### config.mk
export PLATFORM = ihp-sg13g2
export DESIGN_NAME = draw_arbiter
export DESIGN_NICKNAME = d
export VERILOG_FILES = /design/src/rtl/draw_pkg.sv /design/src/rtl/rr_pick.sv /design/src/rtl/draw_arbiter.sv
export SDC_FILE = /design/constraint.sdc
export NUM_CORES = 1
export LEC_CHECK = 0
export BUFFER_PORTS_ARGS = -buffer_cell sg13g2_buf_2
export CORE_MARGIN = 25
export CORE_UTILIZATION = 55
export DETAILED_ROUTE_END_ITERATION = 8
export PLACE_DENSITY = 0.95
export REMOVE_ABC_BUFFERS = 1
export SYNTH_ARGS = -nofsm -noshare
export SYNTH_HDL_FRONTEND = slang
export SYNTH_SLANG_ARGS = --single-unit
### constraint.sdc
create_clock -name clock -period 1.7 [get_ports clock]
set_input_delay 0.085 -clock clock [delete_from_list [all_inputs] [get_ports clock]]
set_output_delay 0.085 -clock clock [all_outputs]
set_load 0.01 [all_outputs]
### src/rtl/draw_pkg.sv
// Shared constants and types for the framebuffer draw arbiter.
// Screen geometry, pixel widths, requester slot indices and FSM encoding.
package draw_pkg;

    localparam int SCR_W = 160;
    localparam int SCR_H = 120;

    localparam int X_W   = 8;
    localparam int Y_W   = 7;
    localparam int COL_W = 3;

    localparam int REQ_MENU   = 0;
    localparam int REQ_SPRITE = 1;
    localparam int REQ_ATTACK = 2;
    localparam int REQ_WIN    = 3;

    typedef enum logic [1:0] {
        IDLE    = 2'd0,
        HOLD    = 2'd1,
        RELEASE = 2'd2
    } arb_state_e;

endpackage

### src/rtl/rr_pick.sv
// Combinational round-robin picker: first set request at or after ptr_i,
// searching upward and wrapping from N_REQ-1 back to 0.
module rr_pick #(
    parameter int N_REQ = 4,
    parameter int PW    = $clog2(N_REQ)
) (
    input  logic [N_REQ-1:0] req_i,
    input  logic [PW-1:0]    ptr_i,
    output logic             found_o,
    output logic [PW-1:0]    idx_o
);

    logic [PW:0]   sum;
    logic [PW-1:0] cand;

    // Walk offsets from farthest to nearest so the nearest hit wins.
    always_comb begin
        found_o = 1'b0;
        idx_o   = '0;
        sum     = '0;
        cand    = '0;
        for (int off = N_REQ - 1; off >= 0; off--) begin
            sum = {1'b0, ptr_i} + (PW+1)'(off);
            if (sum >= (PW+1)'(N_REQ)) begin
                sum = sum - (PW+1)'(N_REQ);
            end
            cand = sum[PW-1:0];
            if (req_i[cand]) begin
                found_o = 1'b1;
                idx_o   = cand;
            end
        end
    end

endmodule

### src/rtl/draw_arbiter.sv
// Round-robin owner of the VGA framebuffer write port; a grant is held until
// the owner finishes, abandons, or the watchdog forces it off.
module draw_arbiter #(
    parameter int N_REQ    = 4,
    parameter int X_W      = draw_pkg::X_W,
    parameter int Y_W      = draw_pkg::Y_W,
    parameter int COL_W    = draw_pkg::COL_W,
    parameter int MAX_HOLD = 19200
) (
    input  logic                   clock,
    input  logic                   reset,
    input  logic [N_REQ-1:0]       req,
    input  logic [N_REQ-1:0]       done,
    input  logic [N_REQ-1:0]       plot_in,
    input  logic [N_REQ*X_W-1:0]   x_in,
    input  logic [N_REQ*Y_W-1:0]   y_in,
    input  logic [N_REQ*COL_W-1:0] col_in,
    output logic [N_REQ-1:0]       grant,
    output logic [X_W-1:0]         vga_x,
    output logic [Y_W-1:0]         vga_y,
    output logic [COL_W-1:0]       vga_colour,
    output logic                   vga_plot,
    output logic                   busy,
    output logic [2:0]             owner,
    output logic                   timeout
);

    import draw_pkg::*;

    localparam int PW = $clog2(N_REQ);
    localparam int HW = $clog2(MAX_HOLD) + 1;
    localparam logic [HW-1:0] HOLD_LAST = HW'(MAX_HOLD - 1);

    arb_state_e        state_q;
    logic [N_REQ-1:0]  grant_q;
    logic [PW-1:0]     rrPtr_q;
    logic [PW-1:0]     ownIdx_q;
    logic [HW-1:0]     hold_q;
    logic [HW-1:0]     hold_d;
    logic [X_W-1:0]    vgaX_q;
    logic [Y_W-1:0]    vgaY_q;
    logic [COL_W-1:0]  vgaCol_q;
    logic              vgaPlot_q;
    logic              timeout_q;

    logic              pickFound;
    logic [PW-1:0]     pickIdx;
    logic              ownDone;
    logic              ownReq;
    logic              ownPlot;
    logic [X_W-1:0]    ownX;
    logic [Y_W-1:0]    ownY;
    logic [COL_W-1:0]  ownCol;
    logic [PW-1:0]     nextPtr;

    rr_pick #(
        .N_REQ (N_REQ),
        .PW    (PW)
    ) u_pick (
        .req_i   (req),
        .ptr_i   (rrPtr_q),
        .found_o (pickFound),
        .idx_o   (pickIdx)
    );

    // Owner's view of the engine buses; the counter saturates rather than wraps.
    always_comb begin
        ownDone = done[ownIdx_q];
        ownReq  = req[ownIdx_q];
        ownPlot = plot_in[ownIdx_q];
        ownX    = x_in[ownIdx_q*X_W +: X_W];
        ownY    = y_in[ownIdx_q*Y_W +: Y_W];
        ownCol  = col_in[ownIdx_q*COL_W +: COL_W];
        hold_d  = (hold_q == '1) ? hold_q : hold_q + 1'b1;
        nextPtr = (ownIdx_q == PW'(N_REQ - 1)) ? '0 : ownIdx_q + 1'b1;
    end

    always_ff @(posedge clock) begin
        if (!reset) begin
            state_q   <= IDLE;
            grant_q   <= '0;
            rrPtr_q   <= '0;
            ownIdx_q  <= '0;
            hold_q    <= '0;
            vgaX_q    <= '0;
            vgaY_q    <= '0;
            vgaCol_q  <= '0;
            vgaPlot_q <= 1'b0;
            timeout_q <= 1'b0;
        end else begin
            timeout_q <= 1'b0;
            case (state_q)
                IDLE: begin
                    vgaPlot_q <= 1'b0;
                    if (pickFound) begin
                        ownIdx_q <= pickIdx;
                        grant_q  <= N_REQ'(1) << pickIdx;
                        hold_q   <= '0;
                        state_q  <= HOLD;
                    end
                end
                HOLD: begin
                    // The release-edge pixel is still forwarded so it is not lost.
                    vgaX_q    <= ownX;
                    vgaY_q    <= ownY;
                    vgaCol_q  <= ownCol;
                    vgaPlot_q <= ownPlot;
                    hold_q    <= hold_d;
                    if (ownDone || !ownReq || hold_q == HOLD_LAST) begin
                        grant_q   <= '0;
                        rrPtr_q   <= nextPtr;
                        timeout_q <= ownReq && !ownDone;
                        state_q   <= RELEASE;
                    end
                end
                RELEASE: begin
                    vgaPlot_q <= 1'b0;
                    state_q   <= IDLE;
                end
                default: begin
                    state_q <= IDLE;
                end
            endcase
        end
    end

    assign grant      = grant_q;
    assign vga_x      = vgaX_q;
    assign vga_y      = vgaY_q;
    assign vga_colour = vgaCol_q;
    assign vga_plot   = vgaPlot_q;
    assign busy       = (state_q != IDLE);
    assign owner      = 3'(ownIdx_q);
    assign timeout    = timeout_q;

endmodule
==> flow_metrics.env, run 1 <==
export IMPL_post_cts_resize_count=0
export IMPL_synthesis_instances=300
export IMPL_comb_power_share_pct=20.1
export IMPL_yosys_mux_area_fraction_pct=15.4
export IMPL_grt_util_all_layers_pct=8.30
export IMPL_antenna_violating_nets_post_route=0
export IMPL_coreArea_mm2=0.00903
export IMPL_main_combinational_cell_family_by_area_after_synthesis="simple AND/OR/NAND/NOR gates"
export IMPL_total_leakage_power_nw=196
export IMPL_synthesis_area_mm2=0.00507
export IMPL_cell_type_with_the_largest_total_area_after_synthesis="sg13g2_dfrbpq_1"
export IMPL_power_density_mw_per_mm2=383
export IMPL_fillerInstances=386
export IMPL_timing_max_cap_violations=0
export IMPL_floorplan_die_height_um=146
export IMPL_timing_hold_violations_final=0
export IMPL_routed_via_density=5.93
export IMPL_holdPathEnd="ownIdx_q[1]"
export IMPL_tightest_slew_ns=0.332
export IMPL_yosys_top_cells_area="sg13g2_dfrbpq_1 44%, sg13g2_mux4_1 15%, sg13g2_a21oi_1 7.3%"
export IMPL_synthDominantCellAreaShare_pct=44.4
export IMPL_synth_avg_cell_area_um2=16.9
export IMPL_rsz_0062_raised_after_global_routing="no"
export IMPL_grt_antenna_before_repair=0
export IMPL_final_min_period_over_clock_period_pct=82.2
export IMPL_cts_post_setup_buffers_inserted=0
export IMPL_worstHoldStart="reset"
export IMPL_routedWlPerCell_um=27.1
export IMPL_min_delay_path_class="in2reg"
export IMPL_r2r_cells=5
export IMPL_critical_path_max_stage_delay_ns=0.33
export IMPL_slew_viol_final=0
export IMPL_route_detailed_drc=0
export IMPL_worstReg2RegEnd="hold_q[10]"
export IMPL_worstHoldPathCells=3
export IMPL_regToRegStartpoint="hold_q[3]"
export IMPL_p_int_mw=2.02
export IMPL_fin_clk_skew_ns=0.00487
export IMPL_tritoncts_clock_tree="done"
export IMPL_worst_relative_slew_slack_pct=86.7
export IMPL_cts_inserted_buffers=9
export IMPL_initial_core_util_pct=56.2
export IMPL_setup_viol=0
export IMPL_p_clk_share_pct=16.7
export IMPL_highest_ir_drop_seen_on_vdd_mv=6.09
export IMPL_floorplan_die_area_mm2=0.0213
export IMPL_postSynthRegisterBits=46
export IMPL_synth_cell_types=32
export IMPL_critical_path_n_buffers_inverters=0
export IMPL_timing_critical_path_max_delay_family="simple AND/OR/NAND/NOR gates"
export IMPL_via_count_of_the_first_global_routing_pass=2808
export IMPL_area_growth_synth_to_final_pct=29.9
export IMPL_achievable_frequency_mhz=715
export IMPL_crit_path_max_fanout=8
export IMPL_startpoint_type="register"
export IMPL_clock_tree_htree_level_count=3
export IMPL_ctsLongestPathBuffers=2
export IMPL_die_width_um=146
export IMPL_endpoint_kind="register"
export IMPL_io_buffer_count=112
export IMPL_yosysSeqAreaShare_pct=44.4
export IMPL_clk_slew_on_worst_s_h_paths_ns=0.05
export IMPL_worst_path_most_repeated_cell="sg13g2_o21ai_1"
export IMPL_yosys_warnings=1
export IMPL_multi_input_comb_area_mm2=0.00260
export IMPL_i_o_pin_count=114
export IMPL_regArea_mm2=0.00225
export IMPL_taps=0
export IMPL_cts_sink_count=46
export IMPL_critical_path_slowest_cell="sg13g2_or4_1"
export IMPL_total_switching_power_uw=506
export IMPL_rrSetupSlack_ns=0.30
export IMPL_crit_arrival_ns=1.49
export IMPL_antenna_cells=0
export IMPL_num_vias=2809
export IMPL_ys_dominant_reg_cell="sg13g2_dfrbpq_1"
export IMPL_rows=25
export IMPL_final_layout_size_suffix_gt1_share_pct=26.6
export IMPL_worstSetupPathType="reg2reg"
export IMPL_wire_length_of_the_first_global_routing_pass_um=19700
export IMPL_synth_xor_area_share_pct=0.572
export IMPL_firstDrtPassIters=4
export IMPL_grt_start_max_net_pins=9
export IMPL_detailedRoute_firstIterationViolations=191
export IMPL_final_min_clock_period_ns=1.40
export IMPL_totalNegativeSetupSlack_ns=0
export IMPL_synth_compound_area_share_pct=13.8
export IMPL_outcome="finished, final reports clean"
export IMPL_required_ns=1.79
export IMPL_grt_overflow_total=0
export IMPL_globalplace_congestion=0.578
export IMPL_hold_ws_ns=0.0957
export IMPL_synth_simple_area_share_pct=21.5
export IMPL_seq_power_share_pct=63.2
export IMPL_postRouteWirelength_um=12800
export IMPL_post_dp_hpwl_um=11000
export IMPL_final_net_count=560
export IMPL_crit_chain="nand4_1, or4_1, a21oi_2, o21ai_1, o21ai_1"
export IMPL_worstSkewPairLatency_ns=0.23
export IMPL_ctsRootBufferMaster="sg13g2_buf_4"
export IMPL_postCtsHoldBufs=0
export IMPL_p_sw_share_pct=20.0
export IMPL_max_fanout_violation_count=0
metrics by stage:
| stage | power [mW] | util (%) | worst slack, ns | instances | area (um^2) |
|---|---|---|---|---|---|
| finish | 2.52 | 73.0 | 0.302 | 474 | 6590 |
| global route | 2.64 | 73.0 | 0.170 | 474 | 6590 |
| CTS | 2.53 | 73.0 | 0.324 | 474 | 6590 |
| detailed placement | 2.11 | 71.5 | 0.363 | 463 | 6450 |
| global placement | 2.09 | 71.5 | 0.420 | 463 | 6450 |
| floorplan | 1.92 | - | 0.126 | 326 | 5250 |
area by class of cell:
cell class              instances  area share (%)
tie cells                      47            5.17
inverters                      10           0.826
repair buffers                137            18.2
clock inverters                 2           0.165
clock buffers                   9            1.98
multi-input cells             223            39.4
flip-flops and latches         46            34.2
Yosys cell counts, drive strengths merged (3+ instances only):
| library cell | count |
|---|---|
| a21oi | 43 |
| buf | 19 |
| nand4 | 7 |
| inv | 10 |
| nand2b | 9 |
| o21ai | 19 |
| nor3 | 14 |
| nand3 | 8 |
| mux4 | 20 |
| dfrbpq | 46 |
| and3 | 4 |
| nor2 | 23 |
| nand2 | 49 |
| a21o | 8 |
| nor4 | 3 |
power by group through the flow:
stage / sequential [mW] / clock (mW) / combinational (mW)
after floorplan: 1.64 / 0 / 0.275
after global placement: 1.61 / 0 / 0.480
after detailed placement: 1.61 / 0 / 0.500
after CTS: 1.59 / 0.437 / 0.502
after global routing: 1.60 / 0.489 / 0.552
final: 1.59 / 0.422 / 0.506
flip-flops by register name, summed over array words and instances, names as in the netlist:
| register | cells |
|---|---|
| vga_y | 7 |
| timeout | 1 |
| vga_plot | 1 |
| grant | 4 |
| hold_q | 16 |
| vga_x | 8 |
| state_q | 2 |
| rrPtr_q | 2 |
| vga_colour | 3 |
| ownIdx_q | 2 |
tightest hold or removal path: stages:
cell	delay (ns)
sg13g2_buf_2	0.09
sg13g2_nand3_1	0.06
sg13g2_o21ai_1	0.05
worst max path at each step:
stage,from,endpoint,slack [ns],cells past startpoint
6_report,hold_q[3],hold_q[10],0.30,5
5_1_grt,hold_q[3],hold_q[10],0.17,5
4_1_cts,hold_q[3],hold_q[10],0.32,5
3_5_place_dp,hold_q[3],hold_q[3],0.36,5
3_3_place_gp,hold_q[3],grant[1],0.42,5
2_1_floorplan,state_q[0],hold_q[9],0.13,5
cell usage in the layout (no fill, tap or decap), drive strengths merged, types with 2 or more instances in the layout:
cell    instances
nor2b           2
or2             2
a21oi          43
and3            4
inv            12
nand2          49
nor4            3
mux4           20
and4            2
nor3           14
dfrbpq         46
xor2            2
tiehi          46
nand2b          9
and2            2
nand3           8
o21ai          19
nor2           23
nand4           7
buf           146
a21o            8
cell families after synthesis:
kind of cell           Yosys count
AO/OA/AOI/OAI                   72
XOR/XNOR                         2
buffers and inverters           29
flip-flops                      46
multiplexers                    21
other                            2
AND/OR/NAND/NOR                128
routing by layer:
metal	part of all wire (%)	wire [um]	vias up	track usage (%)
Metal5	0	0	-	0
Metal4	6.6	844	0	0.705
Metal3	39	5070	128	11.6
Metal2	54	6920	1251	22.2
Metal1	-	-	1430	-
Power figures use the tool's default switching activity.
==> inputs of run 2 (changes only) <==
--- a/config.mk
+++ b/config.mk
@@ -7,9 +7,9 @@
 export LEC_CHECK = 0
 export BUFFER_PORTS_ARGS = -buffer_cell sg13g2_buf_2
 export CORE_MARGIN = 25
-export CORE_UTILIZATION = 55
+export CORE_UTILIZATION = 51
 export DETAILED_ROUTE_END_ITERATION = 8
-export PLACE_DENSITY = 0.95
+export PLACE_DENSITY = 0.91
 export REMOVE_ABC_BUFFERS = 1
 export SYNTH_ARGS = -nofsm -noshare
 export SYNTH_HDL_FRONTEND = slang
==> constraint.sdc (replaced) <==
create_clock -name clock -period 1.29 [get_ports clock]
set_input_delay 0.0645 -clock clock [delete_from_list [all_inputs] [get_ports clock]]
set_output_delay 0.0645 -clock clock [all_outputs]
set_load 0.01 [all_outputs]
==> flow_metrics.env, run 2 (synthesized netlist as in run 1, its figures left out) <==
export IMPL_outcome="finished, final reports clean"
export IMPL_setup_viol=0
export IMPL_cts_inserted_buffers=9
export IMPL_grt_util_all_layers_pct=8.42
export IMPL_cts_sink_count=46
export IMPL_post_dp_hpwl_um=11300
export IMPL_postRouteWirelength_um=13500
export IMPL_initial_core_util_pct=52.2
export IMPL_layout_cells_most_common_list="117 x sg13g2_buf_2, 49 x sg13g2_nand2_1, 46 x sg13g2_dfrbpq_1, 46 x sg13g2_tiehi, 41 x sg13g2_a21oi_1"
export IMPL_grt_start_max_net_pins=9
export IMPL_globalplace_congestion=0.573
export IMPL_floorplan_die_height_um=150
export IMPL_post_layout_total_power_mw=3.36
export IMPL_clk_slew_on_worst_s_h_paths_ns=0.04
export IMPL_crit_arrival_ns=1.34
export IMPL_i_o_pin_count=114
export IMPL_taps=0
export IMPL_startpoint_type="register"
export IMPL_routedWlPerCell_um=27.5
export IMPL_fin_clk_skew_ns=0.00572
export IMPL_hold_ws_ns=0.0510
export IMPL_largest_register_ffs=16
export IMPL_antenna_cells=0
export IMPL_required_ns=1.39
export IMPL_routed_via_density=5.87
export IMPL_num_vias=2875
export IMPL_coreArea_mm2=0.00972
export IMPL_grt_antenna_before_repair=0
export IMPL_layout_commonest_cell="sg13g2_buf_2"
export IMPL_firstDrtPassIters=4
export IMPL_worst_relative_slew_slack_pct=87.2
export IMPL_slew_viol_final=0
export IMPL_grt_overflow_total=0
export IMPL_floorplan_die_area_mm2=0.0224
export IMPL_crit_path_max_fanout=8
export IMPL_ctsRootBufferMaster="sg13g2_buf_4"
export IMPL_min_delay_path_class="in2reg"
export IMPL_worstSetupPathType="reg2reg"
export IMPL_tightest_slew_ns=0.321
export IMPL_stdcell_count=490
export IMPL_max_fanout_violation_count=0
export IMPL_total_leakage_power_nw=225
export IMPL_achievable_frequency_mhz=808
export IMPL_ctsLongestPathBuffers=2
export IMPL_final_min_period_over_clock_period_pct=96.0
export IMPL_tritoncts_clock_tree="done"
export IMPL_timing_max_cap_violations=0
export IMPL_area_growth_synth_to_final_pct=33.2
export IMPL_rsz_0062_raised_after_global_routing="no"
export IMPL_highest_ir_drop_seen_on_vdd_mv=8.13
export IMPL_power_density_mw_per_mm2=497
export IMPL_endpoint_kind="register"
export IMPL_via_count_of_the_first_global_routing_pass=2943
export IMPL_io_buffer_count=112
export IMPL_totalNegativeSetupSlack_ns=0
export IMPL_timing_hold_violations_final=0
export IMPL_postLayoutCellArea_mm2=0.00676
export IMPL_route_detailed_drc=0
export IMPL_antenna_violating_nets_post_route=0
export IMPL_worstSkewPairLatency_ns=0.23
export IMPL_wire_length_of_the_first_global_routing_pass_um=20500
export IMPL_placed_cell_area_mm2=0.00656
export IMPL_final_layout_size_suffix_gt1_share_pct=27.1
export IMPL_rows=26
export IMPL_final_min_clock_period_ns=1.24
export IMPL_final_net_count=576
export IMPL_postCtsHoldBufs=0
export IMPL_die_width_um=150
export IMPL_numPlacedInstances=475
export IMPL_clock_tree_htree_level_count=3
export IMPL_top_register="hold_q"
export IMPL_detailedRoute_firstIterationViolations=243
-- run 2: changes by cell type in the layout (fill, tap and decap cells not counted), sizes merged --
cell  delta
buf     +16
-- run 2: where the power goes --
part	switching, mW	internal [mW]	total, mW
Clock	0.302	0.261	0.563
Combinational	0.339	0.361	0.701
Sequential	0.0414	2.05	2.10
Total	0.682	2.68	3.36
-- run 2: per-stage QoR --
stage	utilization, %	setup WS [ns]
4_1_cts	69.0	0.000482
3_5_place_dp	67.5	-0.112
5_1_grt	69.6	0.00201
6_report	69.6	0.0522
2_1_floorplan	-	-0.284
3_3_place_gp	67.4	0.0926
-- run 2: cell type report --
class                   instances  area, um^2
clock buffers                   9         131
clock inverters                 2        10.9
fillers                       453        2960
inverters                      10        54.4
multi-input cells             223        2610
flip-flops and latches         46        2250
tie cells                      47         341
repair buffers                153        1360
-- run 2: timing repair --
action,in CTS,in global routing
cloned,0,0
setup endpoints to repair,10,18
setup buffers,0,4
resized for setup,1,1
pin swaps,1,4
-- run 2: final timing paths --
kind              depth (start not counted)        to        start  slack [ns]
hold reg to reg                           2  vga_x[4]     vga_x[4]        0.31
setup / recovery                          6  vga_x[2]  ownIdx_q[0]        0.05
setup reg to reg                          6  vga_x[2]  ownIdx_q[0]        0.05
hold / removal                            2  vga_plot        reset        0.05
-- run 2: critical path, stage by stage (launching register included) --
cell and delay [ns]:
sg13g2_dfrbpq_1 0.25, sg13g2_buf_8 0.13, sg13g2_buf_4 0.10, sg13g2_buf_2 0.21, sg13g2_mux4_1 0.29, sg13g2_nand2_1 0.05, sg13g2_a21oi_1 0.07
-- run 2: metal layers --
| layer | GRT usage (%) | vias up | wire (um) |
|---|---|---|---|
| Metal5 | 0 | - | 0 |
| Metal4 | 0.209 | 0 | 642 |
| Metal3 | 11.3 | 106 | 5250 |
| Metal2 | 23.7 | 1308 | 7560 |
| Metal1 | - | 1461 | - |
==> inputs of run 3 (changes only) <==
--- a/config.mk
+++ b/config.mk
@@ -10,6 +10,7 @@
 export CORE_UTILIZATION = 51
 export DETAILED_ROUTE_END_ITERATION = 8
 export PLACE_DENSITY = 0.91
+export RECOVER_POWER = 50
 export REMOVE_ABC_BUFFERS = 1
 export SYNTH_ARGS = -nofsm -noshare
 export SYNTH_HDL_FRONTEND = slang
==> flow_metrics.env, run 3 (synthesized netlist as in run 1, its figures left out) <==
export IMPL_die_width_um=150
export IMPL_min_delay_path_class="in2reg"
export IMPL_clock_tree_htree_level_count=3
export IMPL_cts_inserted_buffers=9
export IMPL_postRouteWirelength_um=13500
export IMPL_regArea_mm2=0.00225
export IMPL_endpoint_kind="register"
export IMPL_rows=26
export IMPL_crit_chain="buf_8, buf_4, buf_2, mux4_1, nand2_1, a21oi_1"
export IMPL_fin_clk_skew_ns=0.00599
export IMPL_io_buffer_count=112
export IMPL_worstSetupPathType="reg2reg"
export IMPL_final_min_period_over_clock_period_pct=95.5
export IMPL_p_clk_share_pct=16.8
export IMPL_i_o_pin_count=114
export IMPL_antenna_violating_nets_post_route=0
export IMPL_power_density_mw_per_mm2=498
export IMPL_tightest_slew_ns=0.327
export IMPL_fillerInstances=466
export IMPL_taps=0
export IMPL_timing_critical_path_max_delay_family="buffers and inverters"
export IMPL_globalplace_congestion=0.573
export IMPL_num_vias=2889
export IMPL_detailedRoute_firstIterationViolations=255
export IMPL_firstDrtPassIters=4
export IMPL_area_growth_synth_to_final_pct=32.2
export IMPL_wire_length_of_the_first_global_routing_pass_um=20500
export IMPL_cts_sink_count=46
export IMPL_gr_max_usage_layer="Metal2"
export IMPL_postLayoutCellArea_mm2=0.00671
export IMPL_slew_viol_final=0
export IMPL_coreArea_mm2=0.00972
export IMPL_routedWlPerCell_um=27.4
export IMPL_via_count_of_the_first_global_routing_pass=2943
export IMPL_floorplan_die_height_um=150
export IMPL_grt_antenna_before_repair=0
export IMPL_achievable_frequency_mhz=812
export IMPL_grt_util_all_layers_pct=8.42
export IMPL_final_min_clock_period_ns=1.23
export IMPL_critical_path_slowest_cell="sg13g2_mux4_1"
export IMPL_pre_cts_ws_ns=-0.112
export IMPL_route_detailed_drc=0
export IMPL_required_ns=1.39
export IMPL_grt_use_metal4_pct=0.209
export IMPL_seq_power_share_pct=62.7
export IMPL_antenna_cells=0
export IMPL_floorplan_die_area_mm2=0.0224
export IMPL_gr_usage_metal3_pct=11.3
export IMPL_total_switching_power_uw=679
export IMPL_p_int_mw=2.66
export IMPL_grt_metal2_usage_pct=23.7
export IMPL_largest_register_ffs=16
export IMPL_startpoint_type="register"
export IMPL_final_net_count=576
export IMPL_stdcell_count=490
export IMPL_grt_overflow_total=0
export IMPL_fin_ws_ns=0.0580
export IMPL_timing_max_cap_violations=0
export IMPL_comb_power_share_pct=20.4
export IMPL_final_layout_size_suffix_gt1_share_pct=21.6
export IMPL_crit_path_max_fanout=8
export IMPL_tritoncts_clock_tree="done"
export IMPL_max_fanout_violation_count=0
export IMPL_placed_cell_area_mm2=0.00656
export IMPL_crit_arrival_ns=1.34
export IMPL_numPlacedInstances=475
export IMPL_post_dp_hpwl_um=11300
export IMPL_setup_viol=0
export IMPL_worst_relative_slew_slack_pct=87.0
export IMPL_routed_via_density=5.90
export IMPL_layout_cells_most_common_list="90 x sg13g2_buf_2, 60 x sg13g2_buf_1, 49 x sg13g2_nand2_1"
export IMPL_ctsRootBufferMaster="sg13g2_buf_4"
export IMPL_multi_input_comb_area_mm2=0.00261
export IMPL_ctsLongestPathBuffers=2
export IMPL_highest_ir_drop_seen_on_vdd_mv=8.32
export IMPL_timing_hold_violations_final=0
export IMPL_p_sw_share_pct=20.3
export IMPL_worstSkewPairLatency_ns=0.23
export IMPL_layout_commonest_cell="sg13g2_buf_2"
export IMPL_initial_core_util_pct=52.2
export IMPL_total_leakage_power_nw=225
export IMPL_outcome="finished, final reports clean"
export IMPL_critical_path_n_buffers_inverters=3
export IMPL_clk_slew_on_worst_s_h_paths_ns=0.04
export IMPL_postCtsHoldBufs=0
export IMPL_critical_path_max_stage_delay_ns=0.29
export IMPL_grt_start_max_net_pins=9
export IMPL_top_register="hold_q"
export IMPL_rsz_0062_raised_after_global_routing="no"
[run 3: per-layer routing]
layer   part of all wire, %  up-vias  wire [um]
Metal1                    -     1462          -
Metal2                   55     1301       7450
Metal3                   39      123       5270
Metal4                  5.3        3        713
Metal5                 0.12        -         16
[run 3: power groups by stage]
stage / registers, mW / logic, mW / clock network, mW
floorplan: 2.16 / 0.363 / 0
global placement: 2.12 / 0.657 / 0
detailed placement: 2.12 / 0.686 / 0
CTS: 2.10 / 0.689 / 0.582
global route: 2.10 / 0.745 / 0.637
finish: 2.09 / 0.683 / 0.563
[run 3: worst paths after layout]
| kind | start | to | slack (ns) | depth (start not counted) |
|---|---|---|---|---|
| setup / recovery | ownIdx_q[0] | vga_x[2] | 0.06 | 6 |
| hold / removal | reset | vga_plot | 0.05 | 2 |
| setup reg to reg | ownIdx_q[0] | vga_x[2] | 0.06 | 6 |
| hold reg to reg | vga_y[5] | vga_y[5] | 0.31 | 2 |
[run 3: final cells by class]
| cell class | instances | area share [%] |
|---|---|---|
| Inverter | 10 | 0.811 |
| Clock buffer | 9 | 1.95 |
| Clock inverter | 2 | 0.162 |
| Tie cell | 47 | 5.08 |
| Sequential cell | 46 | 33.6 |
| Timing Repair Buffer | 153 | 19.6 |
| Multi-Input combinational cell | 223 | 38.8 |
[run 3: worst reg2reg max path: cells and delay by family (launching register included)]
| family | cells | stage delay, ns |
|---|---|---|
| compound gates | 1 | 0.07 |
| simple gates | 1 | 0.05 |
| mux | 1 | 0.29 |
| buf+inv | 3 | 0.45 |
| flops | 1 | 0.25 |
[run 3: metrics by stage]
stage / TNS (ns) / utilization (%) / total power [mW] / hold slack [ns]
finish: 0 / 69.1 / 3.34 / 0.0493
global placement: 0 / 67.4 / 2.77 / 0.275
detailed placement: -0.701 / 67.5 / 2.81 / 0.285
global route: 0 / 69.1 / 3.48 / 0.0435
CTS: 0 / 69.0 / 3.37 / 0.0432
floorplan: -5.54 / - / 2.53 / 0.160
[run 3: timing repair]
action	in CTS	in global routing
gates cloned	0	0
gates resized for setup	1	1
setup buffers	0	4
setup endpoints to repair	10	18
pin swaps	1	4
